$ cat src/rtl/multi_cycle_ctrl_if.sv
`default_nettype none
// ============================================================================
// Module   : multi_cycle_ctrl_if
// Purpose  : Bundle of the opcode/flag inputs and every datapath control
//            output of the multi-cycle sequencer.
// Modports : master - the sequencer (consumes op/zero, drives controls)
//            slave  - the datapath  (drives op/zero, consumes controls)
// Signals  : op[5:0], zero, PCWre, IRWre, InsMemRW, RegWre, RegDst[1:0],
//            WrRegData, ALUSrcB, ALUOp[2:0], ExtSel, mRD, mWR, DBDataSrc,
//            PCSrc[1:0], Halted, RetireCnt[31:0] (RETIRE_CNT_EN only)
// Macro    : RETIRE_CNT_EN adds the RetireCnt signal.
// Revision : 1.0 - initial release
// ============================================================================
interface multi_cycle_ctrl_if;
  logic [5:0]  op;
  logic        zero;
  logic        PCWre;
  logic        IRWre;
  logic        InsMemRW;
  logic        RegWre;
  logic [1:0]  RegDst;
  logic        WrRegData;
  logic        ALUSrcB;
  logic [2:0]  ALUOp;
  logic        ExtSel;
  logic        mRD;
  logic        mWR;
  logic        DBDataSrc;
  logic [1:0]  PCSrc;
  logic        Halted;
`ifdef RETIRE_CNT_EN
  logic [31:0] RetireCnt;
`endif

  modport master (
    input  op,
    input  zero,
    output PCWre,
    output IRWre,
    output InsMemRW,
    output RegWre,
    output RegDst,
    output WrRegData,
    output ALUSrcB,
    output ALUOp,
    output ExtSel,
    output mRD,
    output mWR,
    output DBDataSrc,
    output PCSrc,
    output Halted
`ifdef RETIRE_CNT_EN
    , output RetireCnt
`endif
  );

  modport slave (
    output op,
    output zero,
    input  PCWre,
    input  IRWre,
    input  InsMemRW,
    input  RegWre,
    input  RegDst,
    input  WrRegData,
    input  ALUSrcB,
    input  ALUOp,
    input  ExtSel,
    input  mRD,
    input  mWR,
    input  DBDataSrc,
    input  PCSrc,
    input  Halted
`ifdef RETIRE_CNT_EN
    , input RetireCnt
`endif
  );
endinterface
`default_nettype wire

$ cat src/rtl/multi_cycle_ctrl.sv
`default_nettype none
// ============================================================================
// Module   : multi_cycle_ctrl
// Purpose  : Multi-cycle control sequencer for the MIPS-subset datapath.
//            Steps each instruction through IF/ID/EXE/MEM/WB (or HALT),
//            latches the opcode at the end of IF and drives every datapath
//            enable and mux select from the current state and that opcode.
// Ports    : clk   - system clock, all state changes on posedge
//            rst_n - asynchronous active-low reset
//            bus   - multi_cycle_ctrl_if.master (op/zero in, controls out)
// Macro    : RETIRE_CNT_EN - adds a 32-bit retired-instruction counter
//            (bus.RetireCnt) that steps on every edge where PCWre is high.
// Revision : 1.0 - initial release
// ============================================================================
module multi_cycle_ctrl (
  input wire                 clk,
  input wire                 rst_n,
  multi_cycle_ctrl_if.master bus
);

  // --------------------------------------------------------------------------
  // Opcodes
  // --------------------------------------------------------------------------
  localparam logic [5:0] c_op_add  = 6'b000000;
  localparam logic [5:0] c_op_sub  = 6'b000001;
  localparam logic [5:0] c_op_addi = 6'b000010;
  localparam logic [5:0] c_op_or   = 6'b010000;
  localparam logic [5:0] c_op_and  = 6'b010001;
  localparam logic [5:0] c_op_ori  = 6'b010010;
  localparam logic [5:0] c_op_slt  = 6'b100110;
  localparam logic [5:0] c_op_sw   = 6'b110000;
  localparam logic [5:0] c_op_lw   = 6'b110001;
  localparam logic [5:0] c_op_beq  = 6'b110100;
  localparam logic [5:0] c_op_j    = 6'b111000;
  localparam logic [5:0] c_op_jr   = 6'b111001;
  localparam logic [5:0] c_op_jal  = 6'b111010;
  localparam logic [5:0] c_op_halt = 6'b111111;

  // ALU operation codes
  localparam logic [2:0] c_alu_add = 3'b000;
  localparam logic [2:0] c_alu_sub = 3'b001;
  localparam logic [2:0] c_alu_or  = 3'b010;
  localparam logic [2:0] c_alu_and = 3'b011;
  localparam logic [2:0] c_alu_slt = 3'b100;

  // PC source selects
  localparam logic [1:0] c_pc_seq  = 2'b00;
  localparam logic [1:0] c_pc_jmp  = 2'b10;
  localparam logic [1:0] c_pc_reg  = 2'b11;

  // Register destination selects
  localparam logic [1:0] c_dst_ra  = 2'b00;
  localparam logic [1:0] c_dst_rt  = 2'b01;
  localparam logic [1:0] c_dst_rd  = 2'b10;

  typedef enum logic [2:0] {
    S_IF   = 3'd0,
    S_ID   = 3'd1,
    S_EXE  = 3'd2,
    S_MEM  = 3'd3,
    S_WB   = 3'd4,
    S_HALT = 3'd5
  } state_t;

  // All registered control outputs in one bundle so they can be decoded
  // together for the state being entered.
  typedef struct packed {
    logic       pcwre;
    logic       irwre;
    logic       insmemrw;
    logic       regwre;
    logic [1:0] regdst;
    logic       wrregdata;
    logic       alusrcb;
    logic [2:0] aluop;
    logic       extsel;
    logic       mrd;
    logic       mwr;
    logic       dbdatasrc;
    logic [1:0] pcsrc;
    logic       halted;
  } ctrl_t;

  // --------------------------------------------------------------------------
  // Opcode classification
  // --------------------------------------------------------------------------
  function automatic logic is_rtype(input logic [5:0] o);
    return (o == c_op_add) || (o == c_op_sub) || (o == c_op_or) ||
           (o == c_op_and) || (o == c_op_slt);
  endfunction

  // Arithmetic/logic instructions that write back an ALU result.
  function automatic logic is_alu(input logic [5:0] o);
    return is_rtype(o) || (o == c_op_addi) || (o == c_op_ori);
  endfunction

  function automatic logic is_known(input logic [5:0] o);
    return is_alu(o) || (o == c_op_sw) || (o == c_op_lw) ||
           (o == c_op_beq) || (o == c_op_j) || (o == c_op_jr) ||
           (o == c_op_jal) || (o == c_op_halt);
  endfunction

  function automatic logic [2:0] alu_op(input logic [5:0] o);
    logic [2:0] a;
    case (o)
      c_op_sub, c_op_beq: a = c_alu_sub;
      c_op_or,  c_op_ori: a = c_alu_or;
      c_op_and:           a = c_alu_and;
      c_op_slt:           a = c_alu_slt;
      default:            a = c_alu_add;   // add, addi, lw, sw
    endcase
    return a;
  endfunction

  // --------------------------------------------------------------------------
  // State transition rule
  // --------------------------------------------------------------------------
  function automatic state_t next_state(input state_t s, input logic [5:0] o);
    state_t n;
    case (s)
      S_IF: n = S_ID;
      S_ID: begin
        if (o == c_op_halt)
          n = S_HALT;
        else if ((o == c_op_j) || (o == c_op_jr) || (o == c_op_jal) || !is_known(o))
          n = S_IF;
        else
          n = S_EXE;
      end
      S_EXE: begin
        if (is_alu(o))
          n = S_WB;
        else if ((o == c_op_lw) || (o == c_op_sw))
          n = S_MEM;
        else
          n = S_IF;                      // beq
      end
      S_MEM:   n = (o == c_op_lw) ? S_WB : S_IF;
      S_WB:    n = S_IF;
      S_HALT:  n = S_HALT;
      default: n = S_IF;
    endcase
    return n;
  endfunction

  // --------------------------------------------------------------------------
  // Moore output decode for a given state/opcode pair
  // --------------------------------------------------------------------------
  function automatic ctrl_t decode(input state_t s, input logic [5:0] o);
    ctrl_t c;
    c = '0;
    case (s)
      S_IF: begin
        c.insmemrw = 1'b1;
        c.irwre    = 1'b1;
      end
      S_ID: begin
        if (o == c_op_j) begin
          c.pcwre = 1'b1;
          c.pcsrc = c_pc_jmp;
        end else if (o == c_op_jr) begin
          c.pcwre = 1'b1;
          c.pcsrc = c_pc_reg;
        end else if (o == c_op_jal) begin
          // Link write happens here: the PC still holds the jal address,
          // so PC+4 is the correct return address.
          c.pcwre     = 1'b1;
          c.pcsrc     = c_pc_jmp;
          c.regwre    = 1'b1;
          c.regdst    = c_dst_ra;
          c.wrregdata = 1'b0;
        end else if (!is_known(o)) begin
          c.pcwre = 1'b1;
          c.pcsrc = c_pc_seq;
        end
      end
      S_EXE: begin
        c.aluop   = alu_op(o);
        c.alusrcb = (o == c_op_addi) || (o == c_op_ori) ||
                    (o == c_op_lw)   || (o == c_op_sw);
        c.extsel  = (o != c_op_ori);
        // beq finishes here; its PCSrc is resolved from zero outside the
        // register because zero is only valid during this cycle.
        c.pcwre   = (o == c_op_beq);
      end
      S_MEM: begin
        c.mrd   = (o == c_op_lw);
        c.mwr   = (o == c_op_sw);
        c.pcwre = (o == c_op_sw);
      end
      S_WB: begin
        c.regwre    = 1'b1;
        c.wrregdata = 1'b1;
        c.pcwre     = 1'b1;
        c.regdst    = is_rtype(o) ? c_dst_rd : c_dst_rt;
        c.dbdatasrc = (o == c_op_lw);
      end
      S_HALT: begin
        c.halted = 1'b1;
      end
      default: ;
    endcase
    return c;
  endfunction

  // --------------------------------------------------------------------------
  // Registers and next-state logic
  // --------------------------------------------------------------------------
  state_t     r_state;
  logic [5:0] r_opcode;
  logic       r_run;        // low for the single idle cycle after reset release
  ctrl_t      r_ctrl;

  state_t     w_state_nxt;
  logic [5:0] w_opcode_nxt;
  ctrl_t      w_ctrl_nxt;
  logic       w_beq_exe;

  always_comb begin
    // IRWre is high only during a live IF cycle, so this captures op on
    // exactly the IF->ID edge.
    w_opcode_nxt = r_ctrl.irwre ? bus.op : r_opcode;
    // Out of reset the state already reads IF but no IF outputs have been
    // driven yet; hold IF for one edge so the first real IF cycle starts
    // after the first posedge.
    w_state_nxt  = r_run ? next_state(r_state, w_opcode_nxt) : S_IF;
    w_ctrl_nxt   = decode(w_state_nxt, w_opcode_nxt);
  end

  always_ff @(posedge clk or negedge rst_n) begin
    if (!rst_n) begin
      r_state          <= S_IF;
      r_opcode         <= 6'b000000;
      r_run            <= 1'b0;
      r_ctrl           <= '0;
      r_ctrl.regdst    <= c_dst_rd;
      r_ctrl.wrregdata <= 1'b1;
    end else begin
      r_run    <= 1'b1;
      r_state  <= w_state_nxt;
      r_opcode <= w_opcode_nxt;
      r_ctrl   <= w_ctrl_nxt;
    end
  end

  // --------------------------------------------------------------------------
  // Outputs
  // --------------------------------------------------------------------------
  assign w_beq_exe = (r_state == S_EXE) && (r_opcode == c_op_beq);

  assign bus.PCWre     = r_ctrl.pcwre;
  assign bus.IRWre     = r_ctrl.irwre;
  assign bus.InsMemRW  = r_ctrl.insmemrw;
  assign bus.RegWre    = r_ctrl.regwre;
  assign bus.RegDst    = r_ctrl.regdst;
  assign bus.WrRegData = r_ctrl.wrregdata;
  assign bus.ALUSrcB   = r_ctrl.alusrcb;
  assign bus.ALUOp     = r_ctrl.aluop;
  assign bus.ExtSel    = r_ctrl.extsel;
  assign bus.mRD       = r_ctrl.mrd;
  assign bus.mWR       = r_ctrl.mwr;
  assign bus.DBDataSrc = r_ctrl.dbdatasrc;
  assign bus.Halted    = r_ctrl.halted;
  // Branch taken selects PC+4+(imm<<2); not taken falls through to PC+4.
  assign bus.PCSrc     = w_beq_exe ? {1'b0, bus.zero} : r_ctrl.pcsrc;

`ifdef RETIRE_CNT_EN
  // Counts instruction completions: PCWre fires once per instruction and
  // never in HALT. Wraps naturally at 32 bits.
  logic [31:0] r_retire_cnt;

  always_ff @(posedge clk or negedge rst_n) begin
    if (!rst_n)
      r_retire_cnt <= 32'd0;
    else if (r_ctrl.pcwre)
      r_retire_cnt <= r_retire_cnt + 32'd1;
  end

  assign bus.RetireCnt = r_retire_cnt;
`else
`endif

endmodule
`default_nettype wire

$ cat src/flat_wrapper.sv
// flat-port wrapper written by rule: the top's interface ports become plain ports
module multi_cycle_ctrl_flat 
  (clk, rst_n, bus_op, bus_zero, bus_PCWre, bus_IRWre, bus_InsMemRW, bus_RegWre, bus_RegDst, bus_WrRegData, bus_ALUSrcB, bus_ALUOp, bus_ExtSel, bus_mRD, bus_mWR, bus_DBDataSrc, bus_PCSrc, bus_Halted);
  multi_cycle_ctrl_if bus_i ();
  input wire clk;
  input wire rst_n;
  input wire logic [$bits(bus_i.op)-1:0] bus_op;
  input wire logic [$bits(bus_i.zero)-1:0] bus_zero;
  output wire logic [$bits(bus_i.PCWre)-1:0] bus_PCWre;
  output wire logic [$bits(bus_i.IRWre)-1:0] bus_IRWre;
  output wire logic [$bits(bus_i.InsMemRW)-1:0] bus_InsMemRW;
  output wire logic [$bits(bus_i.RegWre)-1:0] bus_RegWre;
  output wire logic [$bits(bus_i.RegDst)-1:0] bus_RegDst;
  output wire logic [$bits(bus_i.WrRegData)-1:0] bus_WrRegData;
  output wire logic [$bits(bus_i.ALUSrcB)-1:0] bus_ALUSrcB;
  output wire logic [$bits(bus_i.ALUOp)-1:0] bus_ALUOp;
  output wire logic [$bits(bus_i.ExtSel)-1:0] bus_ExtSel;
  output wire logic [$bits(bus_i.mRD)-1:0] bus_mRD;
  output wire logic [$bits(bus_i.mWR)-1:0] bus_mWR;
  output wire logic [$bits(bus_i.DBDataSrc)-1:0] bus_DBDataSrc;
  output wire logic [$bits(bus_i.PCSrc)-1:0] bus_PCSrc;
  output wire logic [$bits(bus_i.Halted)-1:0] bus_Halted;
  assign bus_i.op = bus_op;
  assign bus_i.zero = bus_zero;
  assign bus_PCWre = bus_i.PCWre;
  assign bus_IRWre = bus_i.IRWre;
  assign bus_InsMemRW = bus_i.InsMemRW;
  assign bus_RegWre = bus_i.RegWre;
  assign bus_RegDst = bus_i.RegDst;
  assign bus_WrRegData = bus_i.WrRegData;
  assign bus_ALUSrcB = bus_i.ALUSrcB;
  assign bus_ALUOp = bus_i.ALUOp;
  assign bus_ExtSel = bus_i.ExtSel;
  assign bus_mRD = bus_i.mRD;
  assign bus_mWR = bus_i.mWR;
  assign bus_DBDataSrc = bus_i.DBDataSrc;
  assign bus_PCSrc = bus_i.PCSrc;
  assign bus_Halted = bus_i.Halted;
  multi_cycle_ctrl u_core (.clk(clk), .rst_n(rst_n), .bus(bus_i));
endmodule
$ cat config.mk
export PLATFORM = asap7
export DESIGN_NAME = multi_cycle_ctrl_flat
export DESIGN_NICKNAME = d
export VERILOG_FILES = /design/src/rtl/multi_cycle_ctrl_if.sv /design/src/rtl/multi_cycle_ctrl.sv /design/src/flat_wrapper.sv
export SDC_FILE = /design/constraint.sdc
export NUM_CORES = 1
export LEC_CHECK = 0
export CORE_MARGIN = 2.5
export CORE_UTILIZATION = 60
export CORNER = TC
export DETAILED_ROUTE_END_ITERATION = 16
export DONT_BUFFER_PORTS = 1
export GPL_ROUTABILITY_DRIVEN = 0
export PLACE_DENSITY = 0.78
export SLEW_MARGIN = 0
export SYNTH_ARGS = -nofsm -noshare
export SYNTH_HDL_FRONTEND = slang
export SYNTH_SLANG_ARGS = --single-unit
$ cat constraint.sdc
# times in ps, capacitances in fF
create_clock -name clk -period 610 [get_ports clk]
set_clock_uncertainty 10 [all_clocks]
set_input_delay 61 -clock clk [delete_from_list [all_inputs] [get_ports clk]]
set_output_delay 61 -clock clk [all_outputs]
set_load 1 [all_outputs]
==> metrics.txt, run 1 <==
outcome=complete, no violations; Final Max Tran Viols=0; Syn-to-layout area delta=7.29%; post-detail-place hpwl=326 um; crit-path cells=INVx4 > NOR2x1 > AOI21x1 > INVx4 > OA21x2 > AOI211x1 > NOR2x1 > AND2x2 > AO221x2; GRT Total Usage=0.0387; CTS tree=built; sequential share of the synthesized area=0.449; dpl cells=219; share of cells above drive strength 1=0.206; post-synth top area share=0.449; cell leakage power=14.5 nW; reg2reg path depth=9; Place WS=169 ps; Final Non-Filler Cells=224; Via Count=1355; setup violators final=0; Yosys top cell by area=DFFASRHQNx1; cell area after synthesis=22.8 sq um; Final Instance Area=24.5 sq um; CORE AREA=36.2 sq um; slowest CP cell=DFFASRHQNx1; critical path required time=652 ps; crit share post-route=0.738; Clk network pwr share=0.270; Layout Nets=190; Hold Vio Cnt, Final=0; Switching Share=0.396; dpl cell area=24.0 sq um; worst hold path class=input pin to asynchronous set/reset pin; vias in the first global route=1278; Slew HR=0.576; final wirelength=389 um; CTS Sinks=27; M4 wire len=51 um; Async SR Flop Fraction=1.00; largest net degree at the start of global routing=28; Root Buffer=BUFx2; initial drt markers=8; CP Buf/Inv Count=2; internal power=0.0601 mW; clk buf depth=2; pwr/cell area=4070 nW/um^2; drt drc=0; clock-pin slew on the worst setup and hold paths=45 ps; setup TNS=0 ps; M2 WL=136 um; number of inserted diodes=0; sequential power share=0.436; Primary FF master, synth=DFFASRHQNx1; number of primary I/O pins=27; Psw=0.0394 mW; actual slew at the worst max-slew pin=136 ps; Synth warnings=1; Die Width=11.2 um; CP delay by family, top=compound AO/OA/AOI/OAI gates; Combinational Power Share=0.294; CP max stage delay=116 ps; TritonCTS buffer count=3; Buffers on Ports=0; Critical Path Fanout Max=14; worst vdd ir=0.00129 V; Syn Inst Count=160; Routed WL per cell=1.74 um; worst-skew pair later-pin latency=51 ps; most common cell in the netlist=INVx1; top area cells in the synthesized netlist=DFFASRHQNx1, INVx1, NAND2x1; syn_area_per_cell=0.143 sq um; starting density of the core=0.629; reg2reg start=u_core.bus.InsMemRW$_DFF_PN0_; FF+latch count, synth=27; DIE HEIGHT=11.2 um; top cells by count, synth=INVx1, DFFASRHQNx1, NAND2x1; RSZ-0062 raised after global routing=no; reg2reg end=u_core.bus.PCWre$_DFF_PN0_; Final min period=450 ps; Post-DRT Antenna Nets=0; number of library cell types mapped by synthesis=36; Std-Cell Rows=22; drt pass-1 iters=2; post-DR vias/cell=6.05; FF-to-FF setup slack=160 ps; Max Cap Violations=0; CTS HTree Levels=1; post-CTS resize count=0; gr ovfl total=0; CP Class=flip-flop to flip-flop; Worst EP arrival=492 ps; first-pass GRT wire length=624 um; maximum clock frequency=2.22 GHz; die area=125 sq um; Critical Path Start Type=flip-flop; Crit. End Element=flip-flop; setup ws final=160 ps; M3 WL post-DR=184 um
## power by group through the flow
stage | registers (mW) | clock network [mW] | logic [mW]
after detailed placement | 0.0448 | 0 | 0.0280
after floorplan | 0.0431 | 0 | 0.0300
after CTS | 0.0434 | 0.0273 | 0.0291
final | 0.0434 | 0.0269 | 0.0293
after global routing | 0.0438 | 0.0286 | 0.0307
after global placement | 0.0446 | 0 | 0.0278
## worst register-to-register path, stage delays in order (launching register included)
cell	delay, ps
DFFASRHQNx1	116
INVx4	47
NOR2x1	25
AOI21x1	35
INVx4	17
OA21x2	27
AOI211x1	64
NOR2x1	41
AND2x2	34
AO221x2	35
## cells by family (layout without fill, tap and decap cells)
kind of cell	count (synthesis)	after routing	synth area share
and+or+nand+nor	59	59	0.274
buffers and inverters	43	36	0.121
AOI/OAI and AO/OA	30	30	0.154
DFF	27	27	0.449
other	1	28	0.00192
## cells in the final DEF (no fill, tap or decap), drive strengths merged
cell	Yosys	final
AO32	2	2
OA21	6	6
NOR3	4	4
AND4	5	5
AO21	7	7
OR2	1	1
NAND2	13	13
BUF	12	5
AND3	8	8
AOI211	1	1
INV	31	31
NOR2	11	11
OA211	3	3
AO31	1	1
NAND3	1	1
AO22	1	1
TIEHI	1	28
AND5	3	3
OAI21	2	2
AO221	2	2
OR3	3	3
AOI21	5	5
OR4	1	1
AND2	9	9
DFFASRHQN	27	27
## per-layer routing
metal	share of wire	GRT usage	vias to the layer above
M7	0	0	-
M6	0	0	0
M5	0.044	0.0132	0
M4	0.13	0.0171	14
M1	-	-	527
M2	0.35	0.0815	729
M3	0.47	0.0762	85
## registers in the layout, summed over array words and instances (netlist names), 2 cells and up
signal / count
u_core.r_ctrl: 2
u_core.bus.RegDst: 2
u_core.r_state: 3
u_core.bus.ALUOp: 3
u_core.r_opcode: 6
## through the flow
stage                     utilization  power (mW)  hold slack, ps
after floorplan                     -      0.0731            24.3
after global placement          0.661      0.0724            27.5
after detailed placement        0.661      0.0728            27.6
after CTS                       0.675      0.0999            8.04
after global routing            0.675       0.103            8.73
final                           0.675      0.0996            9.40
## area by class of cell
class,instances,area [sq um]
Sequential cell,27,10.2
Tap cell,44,1.28
Inverter,31,1.46
Multi-Input combinational cell,89,9.77
Clock buffer,4,0.423
Tie cell,28,1.22
Fill cell,211,11.8
Timing Repair Buffer,1,0.0729
## worst max-delay path by stage
stage | from | to | slack (ps) | depth (start not counted)
after global routing | u_core.bus.InsMemRW$_DFF_PN0_ | u_core.bus.PCWre$_DFF_PN0_ | 146 | 8
after detailed placement | u_core.bus.InsMemRW$_DFF_PN0_ | u_core.bus.PCWre$_DFF_PN0_ | 169 | 8
after floorplan | u_core.bus.InsMemRW$_DFF_PN0_ | u_core.bus.PCWre$_DFF_PN0_ | 256 | 9
after global placement | u_core.bus.InsMemRW$_DFF_PN0_ | u_core.bus.PCWre$_DFF_PN0_ | 177 | 8
final | u_core.bus.InsMemRW$_DFF_PN0_ | u_core.bus.PCWre$_DFF_PN0_ | 160 | 9
after CTS | u_core.bus.InsMemRW$_DFF_PN0_ | u_core.bus.PCWre$_DFF_PN0_ | 165 | 8
## what timing repair did
| item | in CTS | in global routing |
|---|---|---|
| setup buffers | 0 | 0 |
| hold endpoints to repair | 27 | 0 |
| hold buffers | 1 | 0 |
Note: power is estimated with default switching activity, not from simulation.
==> inputs of run 2 (changes only) <==
--- a/config.mk
+++ b/config.mk
@@ -5,13 +5,14 @@
 export SDC_FILE = /design/constraint.sdc
 export NUM_CORES = 1
 export LEC_CHECK = 0
+export ABC_AREA = 1
 export CORE_MARGIN = 2.5
-export CORE_UTILIZATION = 60
+export CORE_UTILIZATION = 56
 export CORNER = TC
 export DETAILED_ROUTE_END_ITERATION = 16
 export DONT_BUFFER_PORTS = 1
 export GPL_ROUTABILITY_DRIVEN = 0
-export PLACE_DENSITY = 0.78
+export PLACE_DENSITY = 0.77
 export SLEW_MARGIN = 0
 export SYNTH_ARGS = -nofsm -noshare
 export SYNTH_HDL_FRONTEND = slang
==> constraint.sdc (replaced) <==
# times in ps, capacitances in fF
create_clock -name clk -period 400 [get_ports clk]
set_clock_uncertainty 10 [all_clocks]
set_input_delay 40 -clock clk [delete_from_list [all_inputs] [get_ports clk]]
set_output_delay 40 -clock clk [all_outputs]
set_load 1 [all_outputs]
==> run 2 against run 1 <==
Routed wire length is 19% higher. Synthesized cell count increased by 16%. Maximum frequency grew 15%. Critical path depth rose by 3. Sequential share of layout area shrank 6.8 points. Largest cell class is now multi-input combinational cells.
==> metrics.txt, run 2 <==
CP Buf/Inv Count=2 (unchanged); setup violators final=0 (unchanged); number of library cell types mapped by synthesis=26 (was 36); initial drt markers=10 (was 8); Primary FF master, synth=DFFASRHQNx1 (unchanged); Final Instance Area=29.2 sq um (was 24.5 sq um); CORE AREA=43.4 sq um (was 36.2 sq um); largest net degree at the start of global routing=28 (unchanged); Root Buffer=BUFx2 (unchanged); pwr/cell area=6110 nW/um^2 (was 4070 nW/um^2); cell leakage power=18.5 nW (was 14.5 nW); CP delay by family, top=simple AND/OR/NAND/NOR gates (was compound AO/OA/AOI/OAI gates); Place WS=4.23 ps (was 169 ps); CP max stage delay=76 ps (was 116 ps); Hold Vio Cnt, Final=0 (unchanged); dpl cell area=27.2 sq um (was 24.0 sq um); CTS tree=built (unchanged); reg2reg path depth=12 (was 9); Worst EP arrival=416 ps (was 492 ps); Max Cap Violations=0 (unchanged); Hold Crit Depth=3; sequential share of the synthesized area=0.402 (was 0.449); top cells by count, synth=NOR2x1, DFFASRHQNx1, INVx1 (was INVx1, DFFASRHQNx1, NAND2x1); FF-to-FF setup slack=8 ps (was 160 ps); dpl cells=253 (was 219); share of cells above drive strength 1=0.271 (was 0.206); worst-skew pair later-pin latency=52 ps (was 51 ps); Die Width=11.7 um (was 11.2 um); Syn-to-layout area delta=14.7% (was 7.29%); DIE HEIGHT=11.7 um (was 11.2 um); CTS Sinks=27 (unchanged); Psw=0.0814 mW (was 0.0394 mW); largest reg by FF count=u_core.r_opcode (unchanged); post-DR vias/cell=5.94 (was 6.05); most frequent cells in the layout=NOR2x1, TIEHIx1, DFFASRHQNx1, INVx1, NAND2x1 (was INVx1, TIEHIx1, DFFASRHQNx1, NAND2x1, NOR2x1); CTS HTree Levels=1 (unchanged); cell area after synthesis=25.5 sq um (was 22.8 sq um); sequential power share=0.362 (was 0.436); # fillers=216 (was 211); crit-path cells=BUFx10 > AND2x2 > NOR2x2 > NOR2x2 > NAND2x1 > NOR2x1 > OAI21x1 > AOI21x1 > BUFx3 > NOR2x2 > NAND2x2 > NOR3x1 (was INVx4 > NOR2x1 > AOI21x1 > INVx4 > OA21x2 > AOI211x1 > NOR2x1 > AND2x2 > AO221x2); crit share post-route=0.979 (was 0.738); Std-Cell Rows=24 (was 22); Critical Path Start Type=flip-flop (unchanged); M2 WL=163 um (was 136 um); clock-pin slew on the worst setup and hold paths=45 ps (about the same); number of inserted diodes=0 (unchanged); reg2reg start=u_core.bus.InsMemRW$_DFF_PN0_ (unchanged); setup ws final=8.33 ps (was 160 ps); number of primary I/O pins=27 (unchanged); Combinational Power Share=0.451 (was 0.294); Async SR Flop Fraction=1.00 (unchanged); maximum clock frequency=2.55 GHz (was 2.22 GHz); die area=138 sq um (was 125 sq um); Switching Share=0.456 (was 0.396); most common cell in the netlist=NOR2x1 (was INVx1); Syn Inst Count=185 (was 160); post-synth top area share=0.402 (was 0.449); CP Class=flip-flop to flip-flop (unchanged); M4 wire len=45 um (was 51 um); Layout Nets=239 (was 190); Via Count=1645 (was 1355); Critical Path Fanout Max=12 (was 14); Crit. End Element=flip-flop (unchanged); WHS=1.55 ps (was 9.40 ps); final wirelength=461 um (was 389 um); Worst setup endpoint=u_core.bus.DBDataSrc$_DFF_PN0_ (was u_core.bus.PCWre$_DFF_PN0_); Post-DRT Antenna Nets=0 (unchanged); Top cell by count, worst path=NOR2x2; Final min period=392 ps (was 450 ps); drt drc=0 (unchanged); TritonCTS buffer count=3 (unchanged); first-pass GRT wire length=724 um (was 624 um); top area cells in the synthesized netlist=DFFASRHQNx1, NOR2x1, NOR2x2 (was DFFASRHQNx1, INVx1, NAND2x1); critical path required time=424 ps (was 652 ps); Critical Path Start=u_core.bus.InsMemRW$_DFF_PN0_ (unchanged); Routed WL per cell=1.66 um (was 1.74 um); slowest CP cell=DFFASRHQNx1 (unchanged); GRT Total Usage=0.0405 (was 0.0387); Synth warnings=1 (unchanged); post-detail-place hpwl=376 um (was 326 um); clk buf depth=2 (unchanged); Core Util, Final=0.673 (was 0.675); reg2reg end=u_core.bus.DBDataSrc$_DFF_PN0_ (was u_core.bus.PCWre$_DFF_PN0_); Slew HR=0.620 (was 0.576); Worst path depth=12 (was 9); drt pass-1 iters=2 (unchanged); Buffers on Ports=0 (unchanged); max reg flops=6 (unchanged); Final Non-Filler Cells=277 (was 224); outcome=complete, no violations (unchanged); Clk network pwr share=0.187 (was 0.270); worst hold path class=input pin to flip-flop (was input pin to asynchronous set/reset pin); actual slew at the worst max-slew pin=122 ps (was 136 ps); worst vdd ir=0.00186 V (was 0.00129 V); FF+latch count, synth=27 (unchanged); vias in the first global route=1453 (was 1278); starting density of the core=0.587 (was 0.629); Yosys top cell by area=DFFASRHQNx1 (unchanged); syn_area_per_cell=0.138 sq um (was 0.143 sq um); setup TNS=0 ps (unchanged); gr ovfl total=0 (unchanged); Final Max Tran Viols=0 (unchanged); internal power=0.0972 mW (was 0.0601 mW); M3 WL post-DR=232 um (was 184 um); total chip power=0.179 mW (was 0.0996 mW)
run 2: cell count changes after synthesis, sizes merged, moves of 5 or more:
cell and change:
OAI21 +11, AO21 -5, AND4 -5, NOR2 +30, NAND2 +12
run 2: what timing repair did:
action                                 in CTS  in global routing
hold buffers                                9                  1
resized for setup                           0                  3
endpoints found under the hold margin      36                  1
pin swaps                                   1                  3
setup endpoints to repair                   1                  4
gates cloned                                0                  1
setup buffers                               3                  6
run 2: cell type report:
cell class | instances | area [sq um] | share of cell area
inverters | 31 | 1.43 | 0.0489
clock buffers | 4 | 0.292 | 0.00998
flip-flops and latches | 27 | 10.2 | 0.350
multi-input cells | 117 | 12.7 | 0.436
tie cells | 28 | 1.22 | 0.0419
well taps | 48 | 1.40 | 0.0479
repair buffers | 22 | 1.91 | 0.0654
run 2: worst min-delay path: cells and delay by family:
| kind | cells | cell delay [ps] |
|---|---|---|
| buffers and inverters | 1 | 16 |
| and+or+nand+nor | 2 | 27 |
run 2: worst min-delay path by stage:
stage,startpoint,to,slack (ps)
floorplan,rst_n,u_core.bus.RegDst[1]$_DFF_PN1_,3
global placement,rst_n,u_core.bus.WrRegData$_DFF_PN1_,7
detailed placement,rst_n,u_core.bus.WrRegData$_DFF_PN1_,8
CTS,bus_op[1],u_core.r_opcode[1]$_DFF_PN0_,0.1
global route,bus_op[3],u_core.r_opcode[3]$_DFF_PN0_,0.1
finish,bus_op[3],u_core.r_opcode[3]$_DFF_PN0_,2
run 2: power by group through the flow:
stage / registers, mW / clock network [mW] / logic (mW)
global route: 0.0650 / 0.0360 / 0.0843
global placement: 0.0663 / 0 / 0.0683
detailed placement: 0.0665 / 0 / 0.0690
CTS: 0.0644 / 0.0340 / 0.0743
finish: 0.0647 / 0.0335 / 0.0805
floorplan: 0.0664 / 0 / 0.0674
run 2: cells by family (layout without fill, tap and decap cells):
family          after synthesis  in the layout  synth area share
flops                        27             27             0.402
compound gates               27             27             0.124
simple gates                 90             90             0.374
buf+inv                      40             57            0.0990
other cells                   1             28           0.00172
run 2: layer usage:
| layer | vias to the layer above | global-route usage | part of all wire |
|---|---|---|---|
| M3 | 94 | 0.0821 | 0.50 |
| M2 | 910 | 0.0879 | 0.35 |
| M7 | - | 0 | 0 |
| M1 | 622 | - | - |
| M5 | 0 | 0.0128 | 0.039 |
| M4 | 19 | 0.0137 | 0.098 |
| M6 | 0 | 0 | 0 |
==> inputs of run 3 (changes only) <==
--- a/config.mk
+++ b/config.mk
@@ -6,13 +6,15 @@
 export NUM_CORES = 1
 export LEC_CHECK = 0
 export ABC_AREA = 1
+export CELL_PAD_IN_SITES_DETAIL_PLACEMENT = 1
+export CELL_PAD_IN_SITES_GLOBAL_PLACEMENT = 1
 export CORE_MARGIN = 2.5
-export CORE_UTILIZATION = 56
+export CORE_UTILIZATION = 45
 export CORNER = TC
 export DETAILED_ROUTE_END_ITERATION = 16
 export DONT_BUFFER_PORTS = 1
 export GPL_ROUTABILITY_DRIVEN = 0
-export PLACE_DENSITY = 0.77
+export PLACE_DENSITY_LB_ADDON = 0.1
 export SLEW_MARGIN = 0
 export SYNTH_ARGS = -nofsm -noshare
 export SYNTH_HDL_FRONTEND = slang
==> run 3 against run 2 <==
Design area increased by 4.8%. Worst hold slack got worse by 0.12 ps. Sequential power increased by 0.8%. Clock power increased by 27%. Clock-buffer cell count unchanged. Register-to-register slack improved by 6 ps. First-iteration DRC count increased to 2.5 times the previous value. Power increased by 10%. Maximum frequency increased by 1.5%. Setup slack improved by 5.8 ps. Via count increased by 0.97%. Critical path type unchanged. Largest power group unchanged.
==> metrics.txt, run 3 (synthesized netlist as in run 2, its figures left out) <==
worst vdd ir=0.00145 V (was 0.00186 V); Psw=0.0865 mW (was 0.0814 mW); CP Buf/Inv Count=2 (unchanged); Layout Nets=249 (was 239); # fillers=394 (was 216); Routed WL per cell=1.87 um (was 1.66 um); crit-path cells=BUFx10 > AND2x2 > NOR2x2 > NOR2x2 > NAND2x2 > NOR2x1 > OAI21x1 > AOI21x1 > BUFx3 > NOR2x1 > AND3x1 (was BUFx10 > AND2x2 > NOR2x2 > NOR2x2 > NAND2x1 > NOR2x1 > OAI21x1 > AOI21x1 > BUFx3 > NOR2x2 > NAND2x2 > NOR3x1); CORE AREA=54.3 sq um (was 43.4 sq um); maximum clock frequency=2.59 GHz (was 2.55 GHz); gr ovfl total=0 (unchanged); die area=157 sq um (was 138 sq um); Root Buffer=BUFx2 (unchanged); Core Util, Final=0.564 (was 0.673); crit share post-route=0.965 (was 0.979); setup violators final=0 (unchanged); max reg flops=6 (unchanged); dpl cell area=27.4 sq um (was 27.2 sq um); GRT Total Usage=0.0409 (was 0.0405); share of cells above drive strength 1=0.310 (was 0.271); M4 usage=0.0119 (was 0.0137); Clk network pwr share=0.216 (was 0.187); Std-Cell Rows=27 (was 24); critical path required time=427 ps (was 424 ps); Post-DRT Antenna Nets=0 (unchanged); CTS tree=built (unchanged); cell leakage power=20.5 nW (was 18.5 nW); first-pass GRT wire length=809 um (was 724 um); drt pass-1 iters=2 (unchanged); storage element area=10.2 sq um (unchanged); post-detail-place hpwl=430 um (was 376 um); grt M2 use=0.0844 (was 0.0879); final wirelength=548 um (was 461 um); Combinational Power Share=0.453 (was 0.451); setup TNS=0 ps (unchanged); Max Cap Violations=0 (unchanged); Critical Path Start Type=flip-flop (unchanged); CP delay by family, top=simple AND/OR/NAND/NOR gates (unchanged); pwr/cell area=6440 nW/um^2 (was 6110 nW/um^2); worst hold path class=input pin to flip-flop (unchanged); worst-skew pair later-pin latency=52 ps (about the same); Syn-to-layout area delta=20.3% (was 14.7%); CP Class=flip-flop to flip-flop (unchanged); Final Max Tran Viols=0 (unchanged); Critical Path Fanout Max=6 (was 12); vias in the first global route=1609 (was 1453); number of primary I/O pins=27 (unchanged); internal power=0.111 mW (was 0.0972 mW); clock-pin slew on the worst setup and hold paths=46 ps (was 45 ps); post-DR vias/cell=5.67 (was 5.94); Switching Share=0.439 (was 0.456); drt drc=0 (unchanged); TritonCTS buffer count=3 (unchanged); clk buf depth=2 (unchanged); area of the multi-input gates=12.8 sq um (was 12.7 sq um); sequential power share=0.331 (was 0.362); commonest non-fill, non-tap cell in the layout=TIEHIx1; dpl cells=259 (was 253); number of inserted diodes=0 (unchanged); Crit. End Element=flip-flop (unchanged); Final Non-Filler Cells=293 (was 277); CTS Sinks=27 (unchanged); GR Util M3=0.0869 (was 0.0821); initial drt markers=25 (was 10); Via Count=1661 (was 1645); slowest CP cell=DFFASRHQNx1 (unchanged); Hold Vio Cnt, Final=0 (unchanged); Final min period=386 ps (was 392 ps); DIE HEIGHT=12.5 um (was 11.7 um); starting density of the core=0.469 (was 0.587); Die Width=12.5 um (was 11.7 um); actual slew at the worst max-slew pin=116 ps (was 122 ps); Buffers on Ports=0 (unchanged); largest net degree at the start of global routing=28 (unchanged); total chip power=0.197 mW (was 0.179 mW); Slew HR=0.636 (was 0.620); Worst EP arrival=413 ps (was 416 ps); most used routing layer=M3 (was M2); CP max stage delay=85 ps (was 76 ps); largest reg by FF count=u_core.r_opcode (unchanged); Final Instance Area=30.6 sq um (was 29.2 sq um); CTS HTree Levels=1 (unchanged); outcome=complete, no violations (unchanged); most frequent cells in the layout=TIEHIx1, NOR2x1, DFFASRHQNx1, INVx1 (was NOR2x1, TIEHIx1, DFFASRHQNx1, INVx1, NAND2x1)
-- run 3: cell count changes in the layout (fill, tap and decap cells not counted), sizes merged --
| cell | before | now |
|---|---|---|
| BUF | 26 | 36 |
-- run 3: power groups by stage --
stage / registers [mW] / clock network (mW) / logic, mW
floorplan: 0.0664 / 0 / 0.0674
global placement: 0.0663 / 0 / 0.0691
detailed placement: 0.0666 / 0 / 0.0701
CTS: 0.0646 / 0.0430 / 0.0762
global route: 0.0657 / 0.0451 / 0.0934
finish: 0.0652 / 0.0427 / 0.0893
-- run 3: repair_timing --
item / CTS / global route
gates resized for setup: 1 / 8
cloned: 0 / 2
endpoints found under the setup margin: 6 / 8
hold endpoints to repair: 35 / 0
hold buffers: 11 / 0
pin swaps: 2 / 7
setup buffers: 2 / 15
-- run 3: final timing paths --
kind                                               start                             end  slack, ps  cells after the start
max in group asynchronous                          rst_n  u_core.bus.RegDst[1]$_DFF_PN1_        318                      2
hold reg to reg             u_core.r_opcode[4]$_DFF_PN0_    u_core.r_opcode[4]$_DFF_PN0_         60                      1
setup / recovery           u_core.bus.InsMemRW$_DFF_PN0_   u_core.bus.ALUOp[1]$_DFF_PN0_         14                     11
hold / removal                                 bus_op[0]      u_core.r_ctrl[2]$_DFF_PN0_          1                      3
setup reg to reg           u_core.bus.InsMemRW$_DFF_PN0_   u_core.bus.ALUOp[1]$_DFF_PN0_         14                     11
min in group asynchronous                          rst_n     u_core.r_state[0]$_DFF_PN0_          2                      2
-- run 3: worst register-to-register path: cells and delay by family, from the launching register on --
kind | cells | stage delay (ps)
flops | 1 | 85
buf+inv | 2 | 67
simple gates | 7 | 160
compound gates | 2 | 48
-- run 3: area by class of cell --
class | count | area share
multi-input cells | 117 | 0.419
well taps | 54 | 0.0514
flip-flops and latches | 27 | 0.334
inverters | 31 | 0.0466
tie cells | 28 | 0.0400
clock buffers | 4 | 0.0138
repair buffers | 32 | 0.0947
-- run 3: per-stage QoR --
| stage | hold WS (ps) | setup slack [ps] |
|---|---|---|
| 2_1_floorplan | 3.33 | 26.4 |
| 3_3_place_gp | 8.30 | 0.0947 |
| 3_5_place_dp | 7.89 | -11.2 |
| 4_1_cts | 0.329 | 3.37 |
| 5_1_grt | 1.54 | -2.08 |
| 6_report | 1.43 | 14.2 |
-- run 3: routing by layer --
metal / vias to the layer above / wire [um]
M1: 642 / -
M2: 934 / 205
M3: 67 / 281
M4: 18 / 39
M5: 0 / 22
M6: 0 / 0
M7: - / 0
